==> src/rtl/ifexp_pkg.sv <==
// ifexp_pkg: shared types, defaults and select arithmetic for ifexp_operand_pipe.
// Define IFEXP_SAT_EN to make the B+1 branch saturate instead of wrap.
package ifexp_pkg;

    localparam int AW_DEF = 8;
    localparam int BW_DEF = 16;
    localparam int SELW   = 64;

    function automatic int max_of(input int x, input int y);
        return (x > y) ? x : y;
    endfunction

    typedef struct packed {
        logic [AW_DEF-1:0] a;
        logic [BW_DEF-1:0] b;
    } operand_t;

    // Operands arrive zero-extended to SELW; w is the live result width.
    function automatic logic [SELW-1:0] ifexp_sel(
        input logic [SELW-1:0] a_ext,
        input logic [SELW-1:0] b_ext,
        input int              w
    );
        logic [SELW-1:0] mask;
        mask = (SELW'(1) << w) - SELW'(1);
        if (a_ext > b_ext) begin
            return a_ext;
        end
`ifdef IFEXP_SAT_EN
        if (b_ext == mask) begin
            return b_ext;
        end
`endif
        return (b_ext + SELW'(1)) & mask;
    endfunction

endpackage

==> src/rtl/ifexp_fifo.sv <==
// ifexp_fifo: synchronous FIFO with a separate occupancy counter.
// Read data is taken combinationally from the head entry.
module ifexp_fifo #(
    parameter int DW    = 24,
    parameter int DEPTH = 4
) (
    input  logic          CLK,
    input  logic          RST,
    input  logic          push,
    input  logic          pop,
    input  logic [DW-1:0] wdata,
    output logic [DW-1:0] rdata,
    output logic          full,
    output logic          empty
);

    localparam int PW = $clog2(DEPTH);
    localparam int CW = $clog2(DEPTH + 1);

    logic [DW-1:0] mem [DEPTH];
    logic [PW-1:0] wr_ptr;
    logic [PW-1:0] rd_ptr;
    logic [CW-1:0] count;
    logic          do_push;
    logic          do_pop;

    assign full    = (count == CW'(DEPTH));
    assign empty   = (count == '0);
    assign do_push = push && !full;
    assign do_pop  = pop && !empty;
    assign rdata   = mem[rd_ptr];

    // Storage write; stale contents are harmless once pointers reset.
    always_ff @(posedge CLK) begin
        if (do_push) begin
            mem[wr_ptr] <= wdata;
        end
    end

    // Pointers wrap modulo DEPTH; occupancy tracks full/empty.
    always_ff @(posedge CLK) begin
        if (RST) begin
            wr_ptr <= '0;
            rd_ptr <= '0;
            count  <= '0;
        end else begin
            if (do_push) begin
                wr_ptr <= wr_ptr + PW'(1);
            end
            if (do_pop) begin
                rd_ptr <= rd_ptr + PW'(1);
            end
            unique case ({do_push, do_pop})
                2'b10:   count <= count + CW'(1);
                2'b01:   count <= count - CW'(1);
                default: count <= count;
            endcase
        end
    end

endmodule

==> src/rtl/ifexp_operand_pipe.sv <==
// ifexp_operand_pipe: FIFO-buffered IfExp select with a registered output.
// Define IFEXP_SAT_EN to saturate the B+1 branch at all ones.
module ifexp_operand_pipe
    import ifexp_pkg::*;
#(
    parameter int AW    = AW_DEF,
    parameter int BW    = BW_DEF,
    parameter int DEPTH = 4,
    parameter int CNTW  = 16,
    localparam int W    = max_of(AW, BW)
) (
    input  logic            CLK,
    input  logic            RST,
    input  logic            IN_VALID,
    output logic            IN_READY,
    input  logic [AW-1:0]   A,
    input  logic [BW-1:0]   B,
    output logic            OUT_VALID,
    input  logic            OUT_READY,
    output logic [W-1:0]    XOUT,
    output logic [CNTW-1:0] RES_CNT
);

    typedef struct packed {
        logic [AW-1:0] a;
        logic [BW-1:0] b;
    } pair_t;

    pair_t         wr_pair;
    pair_t         rd_pair;
    logic          full;
    logic          empty;
    logic          push;
    logic          pop;
    logic [W-1:0]  sel_res;

    assign IN_READY  = !full;
    assign push      = IN_VALID && !full;
    assign pop       = !empty && (!OUT_VALID || OUT_READY);
    assign wr_pair.a = A;
    assign wr_pair.b = B;
    assign sel_res   = W'(ifexp_sel(SELW'(rd_pair.a), SELW'(rd_pair.b), W));

    ifexp_fifo #(
        .DW    (AW + BW),
        .DEPTH (DEPTH)
    ) u_fifo (
        .CLK   (CLK),
        .RST   (RST),
        .push  (push),
        .pop   (pop),
        .wdata (wr_pair),
        .rdata (rd_pair),
        .full  (full),
        .empty (empty)
    );

    // Output register: load on pop, drop valid when drained and empty.
    always_ff @(posedge CLK) begin
        if (RST) begin
            OUT_VALID <= 1'b0;
            XOUT      <= '0;
        end else if (pop) begin
            OUT_VALID <= 1'b1;
            XOUT      <= sel_res;
        end else if (OUT_READY) begin
            OUT_VALID <= 1'b0;
        end
    end

    // Delivered-result counter, wraps naturally.
    always_ff @(posedge CLK) begin
        if (RST) begin
            RES_CNT <= '0;
        end else if (OUT_VALID && OUT_READY) begin
            RES_CNT <= RES_CNT + CNTW'(1);
        end
    end

endmodule
==> config.mk <==
export PLATFORM = asap7
export DESIGN_NAME = ifexp_operand_pipe
export DESIGN_NICKNAME = d
export VERILOG_FILES = /design/src/rtl/ifexp_pkg.sv /design/src/rtl/ifexp_fifo.sv /design/src/rtl/ifexp_operand_pipe.sv
export SDC_FILE = /design/constraint.sdc
export NUM_CORES = 1
export LEC_CHECK = 0
export ABC_AREA = 1
export BUFFER_PORTS_ARGS = -buffer_cell BUFx2_ASAP7_75t_R
export CAP_MARGIN = 10
export CELL_PAD_IN_SITES_DETAIL_PLACEMENT = 0
export CELL_PAD_IN_SITES_GLOBAL_PLACEMENT = 1
export CORE_ASPECT_RATIO = 0.8
export CORE_MARGIN = 1.2
export CORE_UTILIZATION = 46
export CORNER = BC
export DETAILED_ROUTE_END_ITERATION = 16
export PLACE_DENSITY = 0.76
export SLEW_MARGIN = 25
export SYNTH_ARGS = -nofsm -noshare
export SYNTH_HDL_FRONTEND = slang
export SYNTH_SLANG_ARGS = --single-unit
==> constraint.sdc <==
# times in ps, capacitances in fF
create_clock -name CLK -period 440 [get_ports CLK]
set_clock_uncertainty 15 [all_clocks]
set_input_delay 44 -clock CLK [delete_from_list [all_inputs] [get_ports CLK]]
set_output_delay 44 -clock CLK [all_outputs]
set_load 0.5 [all_outputs]
==> run summary, run 1 <==
outcome -> finished, final reports clean
Worst-path clk slew -> 14 ps
crit path capture type -> register
class of the most critical setup path -> reg2reg
Core Util, Final -> 0.528
LEAKAGE -> 73.8 nW
WL M4 -> 142 µm
peak supply drop -> 6.82 mV
DP Worst Slack -> 109 ps
fmax -> 2.93 GHz
fin worst setup slack -> 98.2 ps
CP Data Required Time -> 473 ps
top-area cell type share of the netlist area -> 0.368
M2 WL -> 958 µm
gr usage total -> 0.0805
Routed M3 length -> 894 µm
final net count -> 981
DP Cell Count -> 983
I/O Buffers -> 61
Hold Fails Final Rpt -> 0
headroom to the max-slew limit -> 0.448
core area -> 232 µm²
Setup TNS -> 0 ps
post-synth top area cell -> DFFHQNx1
syn nets -> 886
post-synthesis sequential area ratio -> 0.368
Avg Inst Size Synth -> 0.127 µm²
unrepaired setup endpoints after global routing -> no
Mapped Cells -> 858
Vias -> 7,235
die area -> 318 µm²
ANT cells -> 0
WL final -> 2.04 mm
Syn-to-layout area delta -> 12.1%
first-pass GRT wire length -> 3.33 mm
I/O pin count -> 62
Synth Register Bits -> 138
maximum fanout along the worst path -> 64
largest net degree at the start of global routing -> 65
GR Overflow Total -> 0
root buffer cell -> BUFx4
vias in the first global route -> 6,703
CTS Buf Count -> 17
Starting Density -> 0.471
Detailed Route Iter0 Violations -> 115
CTS tree -> done
Post-Layout Cell Count -> 1,066
Yosys cell types -> 29
Post-route DRC -> 0
Slew Viols, Final -> 0
maximum root-to-sink buffer count -> 2
crit path launch type -> register
final setup fails -> 0
postcts setup bufs -> 0
die width -> 19.6 µm
first-pass iteration count of the detailed router -> 3
min-delay worst type -> in2reg
share of layout cells above drive strength 1 -> 0.289
ratio of final minimum period to clock period -> 0.777
number of max-cap violations -> 0
Pwr Density -> 23,500 nW/µm²
Worst Path Arrival -> 375 ps
H-tree levels -> 4
Clk Latency, worst-skew pair -> 63 ps
Vias/cell -> 6.79
Synth Cell Area -> 109 µm²
DIE HEIGHT -> 16.2 µm
DR WL/cell -> 1.91 µm
post-layout minimum cycle time -> 342 ps
Clock Sinks -> 138
worst slew pin tran -> 177 ps
routability-driven placement congestion ratio -> 0.529
Cell Rows -> 50
Antenna Nets Post-Route -> 0
Synth area leaders -> DFFHQNx1 37%, NOR2x1 10%, NAND2x1 9.1%
dpl hpwl -> 1.41 mm
worst hold margin -> 3.09 ps
Synth Warn # -> 1
## repair_timing
| item | CTS | global route |
|---|---|---|
| hold buffers | 51 | 0 |
| hold endpoints to repair | 100 | 0 |
| gates resized for setup | 0 | 0 |
## cells in the final DEF (no fill, tap or decap), drive strengths merged
cell | Yosys | routed
OA211 | 2 | 2
OAI21 | 48 | 48
NAND2 | 118 | 118
DFFHQN | 138 | 138
OAI22 | 20 | 20
INV | 90 | 98
NAND3 | 6 | 6
NOR2 | 141 | 141
CKINVDC | 0 | 1
AOI211 | 2 | 2
AND3 | 29 | 29
XNOR2 | 8 | 8
BUF | 42 | 141
OR4 | 1 | 1
AND4 | 2 | 2
NOR3 | 12 | 12
AO21 | 65 | 65
OA21 | 75 | 75
XOR2 | 13 | 13
OR3 | 2 | 2
AND2 | 9 | 9
AOI21 | 35 | 35
## flip-flops by register name, summed over array words and instances (netlist names), named ones only
name           count
RES_CNT           16
u_fifo.rd_ptr      2
u_fifo.count       3
XOUT              16
u_fifo.wr_ptr      2
u_fifo.mem        96
OUT_VALID          1
## layer usage
layer  up-vias  share of wire  GRT usage
M1        2969              -          -
M2        3925           0.47      0.207
M3         289           0.44      0.145
M4          52          0.070     0.0240
M5           0          0.023     0.0182
M6           0              0          0
M7           -              0          0
## critical path: stages, from the launching register on
cell	delay, ps
DFFHQNx1	53
INVx8	33
NOR2x1	28
NOR2x1	13
NOR2x1	27
NAND3x1	32
NOR2x1	21
NAND3x1	26
NOR3x1	19
AOI21x1	13
NAND2x1	10
AOI21x1	9
## final timing paths
check	start	slack [ps]	cells past startpoint	to
worst min register to register	RES_CNT[1]$_SDFFE_PP0P_	24	1	RES_CNT[1]$_SDFFE_PP0P_
worst min-delay path	B[11]	3	4	u_fifo.mem[3][11]$_DFFE_PP_
worst max register to register	register	98	11	XOUT[14]$_SDFFE_PP0P_
worst max-delay path	register	98	11	XOUT[14]$_SDFFE_PP0P_
## logic make-up (layout without fill, tap and decap cells)
kind of cell | after synthesis | count (layout) | synth area share
compound gates | 247 | 247 | 0.243
xor+xnor | 21 | 21 | 0.0308
buf+inv | 132 | 240 | 0.0790
flops | 138 | 138 | 0.368
simple gates | 320 | 320 | 0.279
## Yosys cell counts
cell type and instances:
AO21x1 65, BUFx12f 5, AOI211x1 2, BUFx2 26, BUFx3 4, OAI21x1 48
INVx8 2, OR3x1 1, NAND3x1 6, OAI22x1 20, XNOR2x2 8, AND2x2 9
BUFx4f 3, NOR3x1 12, AOI21x1 35, OR3x2 1, NAND2x2 4, NAND2x1 114
AND3x1 29, INVx1 88, DFFHQNx1 138, XOR2x2 13, OA211x2 2, OA21x2 75
NOR2x2 15, OR4x1 1, BUFx6f 4, AND4x1 2, NOR2x1 126
## metrics by stage
stage | cell area (µm²) | total power, mW
after floorplan | 109 | 2.24
after global placement | 113 | 2.32
after detailed placement | 113 | 2.34
after CTS | 123 | 2.89
after global routing | 123 | 2.99
final | 123 | 2.88
## final cells by class
| cell class | count | area, µm² |
|---|---|---|
| inverters | 90 | 4.14 |
| clock buffers | 23 | 4.94 |
| multi-input cells | 588 | 60.4 |
| well taps | 100 | 2.92 |
| clock inverters | 9 | 1.06 |
| flip-flops and latches | 138 | 40.2 |
| fillers | 1182 | 109 |
| repair buffers | 118 | 8.84 |
## report_power, final
| group | internal [mW] | switching, mW |
|---|---|---|
| clock | 0.330 | 0.216 |
| sequential | 0.721 | 0.105 |
| combinational | 0.620 | 0.890 |
| total | 1.67 | 1.21 |
Power figures use the tool's default switching activity.
==> run 2, diff against run 1 <==
Settings changed: CORE_UTILIZATION 46 to 44.
Clock period 440 ps to 290 ps, I/O delays scaled along.
==> run summary, run 2 (synthesis results as in run 1) <==
outcome -> complete, but fails checks (was finished, final reports clean)
failing checks -> negative setup slack
Hold Fails Final Rpt -> 0 (unchanged)
DP Cell Count -> 1,006 (was 983)
core area -> 242 µm² (was 232 µm²)
Clk Latency, worst-skew pair -> 63 ps (about the same)
worst hold margin -> 4.94 ps (was 3.09 ps)
largest net degree at the start of global routing -> 47 (was 65)
Syn-to-layout area delta -> 21.2% (was 12.1%)
CP max-delay cell -> DFFHQNx2 (was DFFHQNx1)
commonest non-fill, non-tap cells in the layout -> 168 x BUFx2, 137 x DFFHQNx1, 123 x NOR2x1 (was 138 x DFFHQNx1, 126 x NOR2x1, 114 x NAND2x1, 114 x BUFx2, 88 x INVx1)
CP Data Required Time -> 324 ps (was 473 ps)
Worst Path Arrival -> 324 ps (was 375 ps)
DR WL/cell -> 1.75 µm (was 1.91 µm)
gr usage total -> 0.0748 (was 0.0805)
Vias/cell -> 6.43 (was 6.79)
final setup fails -> 3 (was 0)
unrepaired setup endpoints after global routing -> yes (was no)
Slew Viols, Final -> 0 (unchanged)
CP max stage delay -> 56 ps (was 53 ps)
Clock Sinks -> 138 (unchanged)
H-tree levels -> 4 (unchanged)
critical-path cell list -> BUFx6f > BUFx6f > OAI21x1 > NOR2x1 > NOR2x2 > XNOR2x2 > INVx1 > NAND2x1 > NOR2x1 > AOI21x1 > BUFx6f > NOR3x1 > OAI21x1 > AOI21x1 (was INVx8 > NOR2x1 > NOR2x1 > NOR2x1 > NAND3x1 > NOR2x1 > NAND3x1 > NOR3x1 > AOI21x1 > NAND2x1 > AOI21x1)
Vias -> 7,490 (was 7,235)
first-pass iteration count of the detailed router -> 3 (unchanged)
vias in the first global route -> 6,899 (was 6,703)
die area -> 330 µm² (was 318 µm²)
Worst-path clk slew -> 13 ps (was 14 ps)
Top reg by flops -> u_fifo.mem (unchanged)
share of layout cells above drive strength 1 -> 0.357 (was 0.289)
crit path capture type -> register (unchanged)
die width -> 20.0 µm (was 19.6 µm)
Detailed Route Iter0 Violations -> 97 (was 115)
fin worst setup slack -> -0.653 ps (was 98.2 ps)
Pwr Density -> 35,700 nW/µm² (was 23,500 nW/µm²)
number of max-cap violations -> 0 (unchanged)
fill cell count -> 1,318 (was 1,182)
CTS Buf Count -> 17 (unchanged)
I/O pin count -> 62 (unchanged)
maximum root-to-sink buffer count -> 2 (unchanged)
fmax -> 3.44 GHz (was 2.93 GHz)
ratio of final minimum period to clock period -> 1.00 (was 0.777)
Core Util, Final -> 0.548 (was 0.528)
LEAKAGE -> 83.3 nW (was 73.8 nW)
crit path launch type -> register (unchanged)
dpl hpwl -> 1.38 mm (was 1.41 mm)
GR Overflow Total -> 0 (unchanged)
WL final -> 2.04 mm (about the same)
Tot Pwr -> 4.73 mW (was 2.88 mW)
Antenna Nets Post-Route -> 0 (unchanged)
DIE HEIGHT -> 16.5 µm (was 16.2 µm)
class of the most critical setup path -> reg2reg (unchanged)
largest registers -> u_fifo.mem: 96 flops, RES_CNT: 16 flops, XOUT: 16 flops (unchanged)
worst slew pin tran -> 113 ps (was 177 ps)
I/O Buffers -> 61 (unchanged)
final net count -> 1,079 (was 981)
ANT cells -> 0 (unchanged)
routability-driven placement congestion ratio -> 0.536 (was 0.529)
post-layout minimum cycle time -> 291 ps (was 342 ps)
Worst path most repeated cell -> BUFx6f (was NOR2x1)
maximum fanout along the worst path -> 9 (was 64)
Starting Density -> 0.452 (was 0.471)
peak supply drop -> 10.9 mV (was 6.82 mV)
Post-route DRC -> 0 (unchanged)
headroom to the max-slew limit -> 0.647 (was 0.448)
Cell Rows -> 51 (was 50)
Post-Layout Cell Count -> 1,165 (was 1,066)
max FFs per register -> 96 (unchanged)
WP buf/inv -> 4 (was 1)
root buffer cell -> BUFx4 (unchanged)
CTS tree -> done (unchanged)
commonest non-fill, non-tap cell in the layout -> BUFx2 (was DFFHQNx1)
min-delay worst type -> in2reg (unchanged)
first-pass GRT wire length -> 3.25 mm (was 3.33 mm)
crit-path leading delay family -> buffers and inverters (was simple AND/OR/NAND/NOR gates)
==> run 2: cell count changes in the layout (fill, tap and decap cells not counted), moves of 2 or more <==
| cell | before | now |
|---|---|---|
| BUFx12f | 0 | 3 |
| BUFx2 | 114 | 168 |
| BUFx3 | 5 | 27 |
| BUFx6f | 0 | 14 |
| INVx4 | 0 | 2 |
| INVx5 | 4 | 2 |
| INVx6 | 1 | 3 |
| NOR2x1 | 126 | 123 |
| NOR2x2 | 15 | 18 |
==> run 2: worst paths after layout <==
| path | from | to | slack (ps) | cells after the start |
|---|---|---|---|---|
| min reg2reg | RES_CNT[1]$_SDFFE_PP0P_ | RES_CNT[1]$_SDFFE_PP0P_ | 25 | 1 |
| max | register | XOUT[7]$_SDFFE_PP0P_ | -0.7 | 14 |
| max reg2reg | register | XOUT[7]$_SDFFE_PP0P_ | -0.7 | 14 |
| min | B[2] | u_fifo.mem[1][2]$_DFFE_PP_ | 5 | 5 |
==> run 2: timing repair <==
item | in CTS | in global routing
hold buffers | 106 | 0
hold endpoints to repair | 119 | 0
endpoints found under the setup margin | 8 | 15
resized for setup | 3 | 15
pin swaps | 1 | 19
cloned | 0 | 7
setup buffers | 1 | 14
==> run 2: worst reg2reg max path, stage delays in order, from the launching register on <==
cell,delay (ps)
DFFHQNx2,56
BUFx6f,24
BUFx6f,18
OAI21x1,16
NOR2x1,15
NOR2x2,14
XNOR2x2,29
INVx1,8
NAND2x1,8
NOR2x1,13
AOI21x1,12
BUFx6f,19
NOR3x1,12
OAI21x1,9
AOI21x1,10
==> run 2: where the power goes <==
group,switching [mW],internal [mW],leakage (nW)
registers,0.160,1.09,21.0
clock network,0.324,0.577,6.11
logic,1.42,1.16,56.2
total,1.90,2.83,83.3
==> run 2: cell type report <==
class,count,area [µm²],share of cell area
Clock buffer,24,5.66,0.0427
Tap cell,102,2.97,0.0225
Timing Repair inverter,3,0.292,0.00220
Timing Repair Buffer,213,17.6,0.133
Multi-Input combinational cell,588,60.5,0.457
Sequential cell,138,40.3,0.304
Inverter,90,4.18,0.0316
Clock inverter,7,0.933,0.00705
==> run 2: routing by layer <==
metal	wire [µm]	global-route usage	part of all wire
M7	0	0	0
M6	0	0	0
M5	36	0.0135	0.018
M4	103	0.0216	0.051
M3	885	0.134	0.43
M2	1010	0.195	0.50
==> run 2: stage by stage <==
stage | cell area, µm² | setup TNS [ps] | setup WS [ps]
floorplan | 109 | 0 | 18.3
detailed placement | 115 | -109 | -14.1
global placement | 115 | -91.3 | -11.7
finish | 132 | -0.708 | -0.653
CTS | 130 | 0 | 1.63
global route | 132 | -96.0 | -11.5
==> run 3, diff against run 2 <==
Settings changed: PLACE_DENSITY 0.76 to not set, PLACE_DENSITY_LB_ADDON set to 0.25.
==> run summary, run 3 (synthesis results as in run 1) <==
outcome -> finished, final reports clean (was complete, but fails checks)
WL final -> 2.05 mm (was 2.04 mm)
vias in the first global route -> 6,816 (was 6,899)
min-delay worst type -> in2reg (unchanged)
r2r worst-path depth -> 14 (unchanged)
number of max-cap violations -> 0 (unchanged)
Worst Path Arrival -> 314 ps (was 324 ps)
CTS tree -> done (unchanged)
Syn-to-layout area delta -> 19.2% (was 21.2%)
M2 Track Usage GR -> 0.207 (was 0.195)
Top reg by flops -> u_fifo.mem (unchanged)
I/O pin count -> 62 (unchanged)
first-pass iteration count of the detailed router -> 4 (was 3)
gr usage total -> 0.0778 (was 0.0748)
GR Overflow Total -> 0 (unchanged)
CP Data Required Time -> 323 ps (was 324 ps)
largest net degree at the start of global routing -> 49 (was 47)
worst slew pin tran -> 110 ps (was 113 ps)
I/O Buffers -> 61 (unchanged)
Cell Rows -> 51 (unchanged)
crit path launch type -> register (unchanged)
LEAKAGE -> 80.9 nW (was 83.3 nW)
CTS Buf Count -> 17 (unchanged)
maximum fanout along the worst path -> 19 (was 9)
largest registers -> u_fifo.mem: 96 flops, RES_CNT: 16 flops, XOUT: 16 flops (unchanged)
worst hold margin -> 4.72 ps (was 4.94 ps)
first-pass GRT wire length -> 3.33 mm (was 3.25 mm)
post-layout minimum cycle time -> 281 ps (was 291 ps)
core area -> 242 µm² (unchanged)
share of layout cells above drive strength 1 -> 0.346 (was 0.357)
fill cell count -> 1,316 (was 1,318)
Worst path most repeated cell -> AOI21x1 (was BUFx6f)
end of the critical path -> XOUT[2]$_SDFFE_PP0P_ (was XOUT[7]$_SDFFE_PP0P_)
reg2reg setup slack -> 9 ps (was -0.7 ps)
Detailed Route Iter0 Violations -> 74 (was 97)
Slew Viols, Final -> 0 (unchanged)
H-tree levels -> 4 (unchanged)
class of the most critical setup path -> reg2reg (unchanged)
CP max-delay cell -> DFFHQNx2 (unchanged)
commonest non-fill, non-tap cell in the layout -> BUFx2 (unchanged)
Hold Fails Final Rpt -> 0 (unchanged)
CP max stage delay -> 41 ps (was 56 ps)
fin worst setup slack -> 8.93 ps (was -0.653 ps)
ANT cells -> 0 (unchanged)
DR WL/cell -> 1.78 µm (was 1.75 µm)
root buffer cell -> BUFx4 (unchanged)
fmax -> 3.56 GHz (was 3.44 GHz)
crit path capture type -> register (unchanged)
final setup fails -> 0 (was 3)
Post-route DRC -> 0 (unchanged)
headroom to the max-slew limit -> 0.656 (was 0.647)
Clock Sinks -> 138 (unchanged)
routability-driven placement congestion ratio -> 0.549 (was 0.536)
Clk Latency, worst-skew pair -> 63 ps (about the same)
maximum root-to-sink buffer count -> 2 (unchanged)
dpl hpwl -> 1.42 mm (was 1.38 mm)
Cell Area, Placed -> 115 µm² (about the same)
peak supply drop -> 9.88 mV (was 10.9 mV)
die area -> 330 µm² (unchanged)
DIE HEIGHT -> 16.5 µm (unchanged)
critical-path cell list -> BUFx6f > BUFx6f > OAI21x1 > NOR2x2 > NOR2x2 > NOR2x1 > AOI21x1 > INVx1 > AOI21x1 > OAI21x1 > BUFx6f > AOI21x1 > OAI21x1 > AOI21x1 (was BUFx6f > BUFx6f > OAI21x1 > NOR2x1 > NOR2x2 > XNOR2x2 > INVx1 > NAND2x1 > NOR2x1 > AOI21x1 > BUFx6f > NOR3x1 > OAI21x1 > AOI21x1)
unrepaired setup endpoints after global routing -> yes (unchanged)
commonest non-fill, non-tap cells in the layout -> 168 x BUFx2, 137 x DFFHQNx1, 125 x NOR2x1 (was 168 x BUFx2, 137 x DFFHQNx1, 123 x NOR2x1)
Critical R2R Capture -> XOUT[2]$_SDFFE_PP0P_ (was XOUT[7]$_SDFFE_PP0P_)
Starting Density -> 0.452 (unchanged)
Antenna Nets Post-Route -> 0 (unchanged)
Vias -> 7,430 (was 7,490)
ratio of final minimum period to clock period -> 0.969 (was 1.00)
final net count -> 1,063 (was 1,079)
Vias/cell -> 6.47 (was 6.43)
DP Worst Slack -> -20.0 ps (was -14.1 ps)
GR peak layer -> M2 (unchanged)
max FFs per register -> 96 (unchanged)
die width -> 20.0 µm (unchanged)
GR Util M3 -> 0.136 (was 0.134)
Worst-path clk slew -> 15 ps (was 13 ps)
Design Area, Final -> 130 µm² (was 132 µm²)
M4 Usage GRT -> 0.0190 (was 0.0216)
Tot Pwr -> 4.61 mW (was 4.73 mW)
Pwr Density -> 35,400 nW/µm² (was 35,700 nW/µm²)
run 3: cell count changes in the layout (fill, tap and decap cells not counted), moves of 2 or more:
cell,before,now
BUFx12,2,4
BUFx12f,3,0
BUFx3,27,19
INVx4,2,0
INVx6,3,0
NOR2x1,123,125
NOR2x2,18,16
run 3: cell type report:
type                    instances  area (µm²)  share of cell area
multi-input cells             588        60.6               0.465
flip-flops and latches        138        40.3               0.309
repair buffers                199        15.7               0.121
clock buffers                  26        5.80              0.0446
inverters                      90        4.18              0.0321
well taps                     102        2.97              0.0228
clock inverters                 4       0.598             0.00459
repair inverters                1       0.102            0.000784
run 3: report_power, final:
group | switching [mW] | internal [mW]
registers | 0.154 | 1.10
clock network | 0.306 | 0.577
logic | 1.40 | 1.08
total | 1.86 | 2.75
run 3: metrics by stage:
| step | utilization | std cells | setup TNS [ps] |
|---|---|---|---|
| after floorplan | - | 858 | 0 |
| after global placement | 0.474 | 1002 | -152 |
| after detailed placement | 0.474 | 1002 | -172 |
| after CTS | 0.536 | 1143 | 0 |
| after global routing | 0.539 | 1148 | -15.8 |
| final | 0.539 | 1148 | 0 |
run 3: metal layers:
metal | part of all wire | wire length, µm | vias up
M6 | 0 | 0 | 0
M2 | 0.51 | 1040 | 4038
M7 | 0 | 0 | -
M5 | 0.020 | 41 | 0
M3 | 0.42 | 864 | 214
M4 | 0.051 | 104 | 48
M1 | - | - | 3130
run 3: worst min-delay path by stage:
stage,start,to,cells past startpoint
final,B[1],u_fifo.mem[1][1]$_DFFE_PP_,5
after global routing,B[6],u_fifo.mem[0][6]$_DFFE_PP_,5
after CTS,B[11],u_fifo.mem[2][11]$_DFFE_PP_,5
after detailed placement,RES_CNT[1]$_SDFFE_PP0P_,RES_CNT[1]$_SDFFE_PP0P_,1
after global placement,RES_CNT[1]$_SDFFE_PP0P_,RES_CNT[1]$_SDFFE_PP0P_,1
after floorplan,B[0],u_fifo.mem[3][0]$_DFFE_PP_,1
run 3: timing repair:
action	in CTS	in global routing
endpoints found under the hold margin	118	0
setup buffers	4	5
resized for setup	2	3
pin swaps	1	3
gates cloned	1	0
hold buffers	106	0
setup endpoints to repair	12	14
run 3: worst max-delay path, delay by kind of cell (launching register included):
family          cells  cell delay (ps)
compound gates      7               83
buf+inv             4               67
flops               1               41
simple gates        3               50
